### src/rtl/binary_gray_conv.sv
// Registered binary<->Gray converter with a per-transfer direction select and one cycle of latency.
// Defining BINARY_GRAY_ADJ_CHECK_EN adds adj_ok, which flags single-bit steps between successive Gray words.
module binary_gray_conv #(
    parameter int WIDTH = 4
) (
    input  logic             clk,
    input  logic             rst,
    input  logic             in_valid,
    input  logic             mode,
    input  logic [WIDTH-1:0] din,
    output logic             out_valid,
    output logic [WIDTH-1:0] dout,
`ifdef BINARY_GRAY_ADJ_CHECK_EN
    output logic             adj_ok,
`endif
    output logic             dout_mode
);

    logic [WIDTH-1:0] b2g;
    logic [WIDTH-1:0] g2b;

    logic             out_valid_q, out_valid_d;
    logic [WIDTH-1:0] dout_q, dout_d;
    logic             dout_mode_q, dout_mode_d;

    // Gray->binary bit i is the XOR of all Gray bits from i up to the MSB.
    always_comb begin
        b2g = din ^ (din >> 1);
        g2b = '0;
        for (int i = 0; i < WIDTH; i++) begin
            g2b[i] = ^(din >> i);
        end
    end

    always_comb begin
        out_valid_d = in_valid;
        dout_d      = dout_q;
        dout_mode_d = dout_mode_q;
        if (in_valid) begin
            dout_d      = mode ? g2b : b2g;
            dout_mode_d = mode;
        end
    end

    always_ff @(posedge clk) begin
        if (rst) begin
            out_valid_q <= 1'b0;
            dout_q      <= '0;
            dout_mode_q <= 1'b0;
        end else begin
            out_valid_q <= out_valid_d;
            dout_q      <= dout_d;
            dout_mode_q <= dout_mode_d;
        end
    end

    assign out_valid = out_valid_q;
    assign dout      = dout_q;
    assign dout_mode = dout_mode_q;

`ifdef BINARY_GRAY_ADJ_CHECK_EN
    logic [WIDTH-1:0] gray_cur;
    logic [WIDTH-1:0] gray_diff;
    logic             one_bit_step;
    logic [WIDTH-1:0] hist_q, hist_d;
    logic             hist_valid_q, hist_valid_d;
    logic             adj_ok_q, adj_ok_d;

    // The Gray-domain word is the output in binary->Gray mode and the input in Gray->binary mode.
    always_comb begin
        gray_cur     = mode ? din : b2g;
        gray_diff    = gray_cur ^ hist_q;
        one_bit_step = (gray_diff != '0) && ((gray_diff & (gray_diff - WIDTH'(1))) == '0);
        hist_d       = hist_q;
        hist_valid_d = hist_valid_q;
        adj_ok_d     = adj_ok_q;
        if (in_valid) begin
            hist_d       = gray_cur;
            hist_valid_d = 1'b1;
            adj_ok_d     = hist_valid_q ? one_bit_step : 1'b1;
        end
    end

    always_ff @(posedge clk) begin
        if (rst) begin
            hist_q       <= '0;
            hist_valid_q <= 1'b0;
            adj_ok_q     <= 1'b0;
        end else begin
            hist_q       <= hist_d;
            hist_valid_q <= hist_valid_d;
            adj_ok_q     <= adj_ok_d;
        end
    end

    assign adj_ok = adj_ok_q;
`endif

endmodule

### config.mk
export PLATFORM = ihp-sg13g2
export DESIGN_NAME = binary_gray_conv
export DESIGN_NICKNAME = d
export VERILOG_FILES = /design/src/rtl/binary_gray_conv.sv
export SDC_FILE = /design/constraint.sdc
export NUM_CORES = 1
export LEC_CHECK = 0
export BUFFER_PORTS_ARGS = -buffer_cell sg13g2_buf_2
export CAP_MARGIN = 20
export CORE_AREA = 18 18 81 84
export DETAILED_ROUTE_END_ITERATION = 8
export DIE_AREA = 0 0 99 102
export HOLD_SLACK_MARGIN = 0.08
export PLACE_DENSITY = 0.43
export SYNTH_ARGS = -nofsm -noshare
export SYNTH_HDL_FRONTEND = slang
export SYNTH_SLANG_ARGS = --single-unit
export TNS_END_PERCENT = 10
### constraint.sdc
create_clock -name clk -period 1.3 [get_ports clk]
set_input_delay 0.13 -clock clk [delete_from_list [all_inputs] [get_ports clk]]
set_output_delay 0.13 -clock clk [all_outputs]
set_load 0.02 [all_outputs]
==> impl_metrics.csv, run 1 <==
group,metric,value,unit
place,place.detailed.hpwl,941,µm
layout,num-nets-final,65,
logic_synthesis,synth.distinct_cells,14,
routing,routed_via_density,4.84,
clock_tree,root_buffer,"buf_2",
place,gp_congestion,0.478,
place,port_buffers,13,
clock_tree,clock_latency,0.15,ns
clock_tree,postCtsSetupBuffers,0,
timing,slew-limit-headroom,94.6,%
global_route,grt_pass1_wl,1810,µm
floorplan,ioPinCount,14,
routing,firstDrtPassIters,4,
clock_tree,cts_tree,"done",
floorplan,rows,17,
floorplan,tap_cells,0,
timing,min_period,0.567,ns
routing,wl_metal3,570,µm
clock_tree,clockBufferDepth,2,
pwr,p_per_area,548,nW/µm²
routing,wire_per_inst,21.0,µm
timing,skew,0,ns
floorplan,die_h,102,µm
timing,timing.hold.ws,0.129,ns
logic_synthesis,ys_ff_latch,6,
routing,via_count,266,
timing,slew_violations,0,
routing,drt_wl_total,1160,µm
flow_run,max-cap-violations,0,
hold_path,holdCritPathClass,"primary input to flop",
floorplan,fp.dieW,99,µm
timing,fmax,1760,MHz
timing,rsz0062_at_grt,"no",
routing,drc_errors,0,
global_route,grt_overflow_total,0,
floorplan,core_area,4010,µm²
clock_tree,cts_sinks,6,
pwr,leakage,204,nW
logic_synthesis,yosys_warnings,1,
setup_path,worstPathMaxFanout,3,
pwr,ir_worst_vdd,703,µV
floorplan,start_util,13.9,%
setup_path,cp-end-kind,"flop",
routing,antenna_left,0,
floorplan,fp.dieArea,10100,µm²
clock_tree,clk_pin_slew,0.04,ns
setup_path,required,1.33,ns
logic_synthesis,syn-cell-area,559,µm²
timing,fin_tns_setup,0,ns
layout,fillCellCount,300,
routing,wl_metal4,7,µm
outcome,status,"finished, final reports clean",
timing,finalCritPeriodShare,43.6,%
global_route,grt_pass1_vias,294,
layout,syn2layout_area_growth,33.8,%
clock_tree,cts_hold_buf,0,
timing,hold_violations,0,
clock_tree,cts_buffers,3,
timing,setup_viol,0,
setup_path,start_kind,"primary input",
global_route,antenna_found_initial,0,
clock_tree,htreeDepth,1,
clock_tree,ctsResizeCount,0,
setup_path,crit_arrival,0.60,ns
logic_synthesis,avgSynthCellArea,16.9,µm²
logic_synthesis,syn_inst,33,
timing,drv_fanout,0,
layout,layout-drive-gt1-share,29.1,%
timing,tightestPinTransition,0.136,ns
global_route,track_usage,1.83,%
routing,metal2Wirelength,578,µm
setup_path,crit_type,"primary input to flop",
logic_synthesis,ys_seq_area_share,52.6,%
global_route,grt_max_degree,7,
routing,drtIter0Drc,15,
layout,antenna_cells,0,
-- area by class of cell --
type	count	area [µm²]	share of cell area, %
tie cells	6	43.5	5.83
multi-input cells	25	252	33.7
clock buffers	3	27.2	3.64
flip-flops and latches	6	294	39.3
repair buffers	14	125	16.7
inverters	1	5.44	0.728
-- state kept, by name, indices dropped and copies added (netlist names) --
name	cells
dout	4
dout_mode	1
out_valid	1
-- synth_stat cells --
| cell type | count | area share [%] |
|---|---|---|
| a21oi_1 | 3 | 4.9 |
| a221oi_1 | 1 | 2.6 |
| dfrbpq_1 | 6 | 53 |
| inv_1 | 1 | 0.97 |
| nand2_1 | 3 | 3.9 |
| nand2b_1 | 7 | 11 |
| nand3b_1 | 1 | 2.3 |
| nand4_1 | 1 | 1.9 |
| nor2_1 | 1 | 1.3 |
| nor2b_1 | 3 | 4.9 |
| o21ai_1 | 1 | 1.6 |
| tiehi | 1 | 1.3 |
| xnor2_1 | 3 | 7.8 |
| xor2_1 | 1 | 2.6 |
-- metrics by stage --
| stage | worst slack [ns] | power, mW | utilization [%] | instances | cell area (µm²) |
|---|---|---|---|---|---|
| 3_5_place_dp | 0.574 | 0.324 | 18.0 | 52 | 720 |
| 4_1_cts | 0.720 | 0.414 | 18.6 | 55 | 748 |
| 3_3_place_gp | 0.572 | 0.325 | 18.0 | 52 | 720 |
| 2_1_floorplan | 0.707 | 0.298 | - | 38 | 595 |
| 6_report | 0.733 | 0.410 | 18.6 | 55 | 748 |
| 5_1_grt | 0.660 | 0.429 | 18.6 | 55 | 748 |
-- final timing paths --
check / slack, ns / cells after the start / to / startpoint
worst min register to register: 0.31 / 2 / dout[3] / dout[3]
worst min-delay path: 0.13 / 2 / dout[3] / rst
worst max register to register: 0.78 / 3 / dout[1] / dout[1]
worst max-delay path: 0.73 / 4 / dout[0] / din[3]
-- placed cells by master (no fill, tap or decap) --
cell      Yosys  final
o21ai_1       1      1
nor2_1        1      1
buf_1         0      1
buf_2         0     16
dfrbpq_1      6      6
xnor2_1       3      3
nand2b_1      7      7
nor2b_1       3      3
nand2_1       3      3
a221oi_1      1      1
inv_1         1      1
tiehi         1      6
nand4_1       1      1
a21oi_1       3      3
nand3b_1      1      1
xor2_1        1      1
-- worst max-delay path, stage by stage --
cell and delay, ns:
buf_2 0.07, xor2_1 0.13, a221oi_1 0.17, nand3b_1 0.10
-- routing by layer --
layer	vias up	track usage [%]	share of wire [%]
Metal1	153	-	-
Metal2	109	4.56	50
Metal3	4	2.90	49
Metal4	0	0	0.61
Metal5	-	0	0
-- logic make-up (layout without fill, tap and decap cells) --
logic type	after synthesis	in the layout	share of synthesized area [%]
simple gates	16	16	25.6
flops	6	6	52.6
compound gates	5	5	9.09
xor+xnor	4	4	10.4
other cells	1	6	1.30
buf+inv	1	18	0.974
-- power breakdown --
part	internal [mW]	total, mW	switching [mW]
registers	0.263	0.266	0.00281
clock network	0.0453	0.0892	0.0437
logic	0.0264	0.0545	0.0281
Power figures use the tool's default switching activity.
==> run 2: changes to the inputs <==
- ABC_AREA: not set -> 1
- PLACE_DENSITY: 0.43 -> 0.44
- clock period: 1.3 -> 0.8 ns (I/O delays scaled with it)
==> impl_metrics.csv, run 2 <==
group,metric,value,unit
floorplan,core_area,4010,µm²
global_route,antenna_found_initial,0,
timing,slew_violations,0,
logic_synthesis,yosys_most_used_dff,"dfrbpq_1",
global_route,grt_use_metal4,0,%
timing,slew-limit-headroom,96.4,%
logic_synthesis,ys_ff_latch,6,
hold_path,min_from,"in_valid",
place,dpl_cell_area,737,µm²
global_route,grt_pass1_vias,298,
logic_synthesis,yosysMostFrequentCell,"dfrbpq_1",
logic_synthesis,syn-cell-area,621,µm²
logic_synthesis,ys_seq_area_share,47.4,%
setup_path,rr_worst_depth,2,
logic_synthesis,synth.distinct_cells,14,
timing,drv_fanout,0,
setup_path,crit_arrival,0.77,ns
logic_synthesis,synthTopCellsByCount,"dfrbpq_1 (6), nand2_1 (5), a21oi_1 (4), o21ai_1 (4)",
floorplan,die_h,102,µm
setup_path,required,0.83,ns
routing,drt_wl_total,1100,µm
routing,firstDrtPassIters,2,
logic_synthesis,ys_top_cells_by_area,"dfrbpq_1 (47%), buf_16 (7.3%), xnor2_1 (7.0%)",
layout,num-nets-final,69,
timing,hold_violations,0,
timing,setup_viol,0,
logic_synthesis,post-synth-top-area-cell,"dfrbpq_1",
clock_tree,cts_tree,"done",
floorplan,rows,17,
clock_tree,clk_pin_slew,0.04,ns
logic_synthesis,yosys_warnings,1,
setup_path,regToRegSetupSlack,0.32,ns
clock_tree,root_buffer,"buf_2",
clock_tree,cts_sinks,6,
clock_tree,clockBufferDepth,2,
timing,rsz0062_at_grt,"no",
logic_synthesis,avgSynthCellArea,16.8,µm²
setup_path,crit_type,"primary input to flop",
pwr,p_per_area,870,nW/µm²
flow_run,max-cap-violations,0,
place,post-place-cells,55,
layout,finalInstanceArea,780,µm²
timing,fin_tns_setup,0,ns
routing,drtIter0Drc,12,
setup_path,reg2reg_from,"dout[0]",
clock_tree,clock_latency,0.14,ns
outcome,status,"finished, final reports clean",
logic_synthesis,synthDominantCellAreaShare,47.4,%
global_route,grt_pass1_wl,1730,µm
pwr,leakage,201,nW
layout,antenna_cells,0,
clock_tree,cts_hold_buf,1,
hold_path,holdCritPathClass,"primary input to flop",
hold_path,hold_path_depth,2,
layout,layout_commonest_cell,"buf_2",
setup_path,start_kind,"primary input",
routing,wire_per_inst,18.6,µm
logic_synthesis,syn_inst,37,
layout,layout_common_cells,"buf_2 (16), dfrbpq_1 (6), tiehi (6)",
global_route,top_usage_layer,"Metal2",
routing,drc_errors,0,
clock_tree,cts_buffers,3,
global_route,grt_max_degree,7,
routing,routed_via_density,4.58,
layout,layout-drive-gt1-share,40.7,%
setup_path,worstPathMaxFanout,5,
floorplan,fp.dieArea,10100,µm²
floorplan,start_util,15.5,%
timing,finalCritPeriodShare,92.9,%
floorplan,tap_cells,0,
clock_tree,postCtsSetupBuffers,0,
floorplan,ioPinCount,14,
place,place.detailed.hpwl,941,µm
layout,largest_register_ffs,4,
place,port_buffers,13,
hold_path,whs_endpoint,"dout[2]",
clock_tree,htreeDepth,1,
pwr,ir_worst_vdd,1360,µV
routing,via_count,270,
setup_path,cp-end-kind,"flop",
layout,final_cell_count_no_fill,59,
global_route,grt_overflow_total,0,
place,gp_congestion,0.477,
global_route,use_metal2,3.48,%
timing,skew,0,ns
clock_tree,ctsResizeCount,0,
timing,fmax,1350,MHz
timing,tightestPinTransition,0.0899,ns
layout,syn2layout_area_growth,25.7,%
routing,antenna_left,0,
setup_path,timing.rr.end,"dout[0]",
floorplan,fp.dieW,99,µm
global_route,track_usage,1.74,%
global_route,grt_use_metal3,3.46,%
timing,min_period,0.743,ns
run 2: final cells by class:
cell class	count	area, µm²
multi-input cells	24	241
fillers	310	3230
flip-flops and latches	6	294
repair buffers	15	142
inverters	5	32.7
tie cells	6	43.5
clock buffers	3	27.2
run 2: power by group:
group          internal (mW)  switching (mW)
Combinational         0.0476          0.0539
Clock                 0.0736          0.0681
Sequential             0.429         0.00611
run 2: routing by layer:
| metal | wire, µm | share of wire (%) |
|---|---|---|
| Metal4 | 0 | 0 |
| Metal3 | 643 | 58 |
| Metal2 | 457 | 42 |
| Metal5 | 0 | 0 |
run 2: worst max path at each step:
stage	from	to	slack, ns	cells past startpoint
after floorplan	dout[0]	dout[0]	0.26	2
after global placement	din[2]	dout[0]	0.17	7
after detailed placement	din[2]	dout[0]	0.16	7
after CTS	rst	dout[0]	0.05	5
after global routing	rst	dout[0]	0.03	5
final	rst	dout[0]	0.06	5
run 2: logic make-up after synthesis:
logic type / after synthesis / share of synthesized area (%)
and+or+nand+nor: 12 / 18.1
AOI/OAI and AO/OA: 9 / 13.7
DFF: 6 / 47.4
buffers and inverters: 6 / 12.6
xor gates and xnor gates: 3 / 7.02
other: 1 / 1.17
run 2: critical path: stages:
cell,delay (ns)
dlygate4sd3_1,0.36
buf_2,0.09
inv_2,0.05
a21o_1,0.11
nor2b_2,0.09
run 2: per-stage QoR:
stage | hold slack [ns] | worst slack, ns | power [mW] | utilization [%]
3_5_place_dp | 0.219 | 0.164 | 0.541 | 18.4
5_1_grt | 0.111 | 0.0250 | 0.718 | 19.5
4_1_cts | 0.112 | 0.0503 | 0.689 | 19.5
3_3_place_gp | 0.216 | 0.171 | 0.540 | 18.4
2_1_floorplan | 0.134 | 0.264 | 0.508 | -
6_report | 0.117 | 0.0565 | 0.679 | 19.5
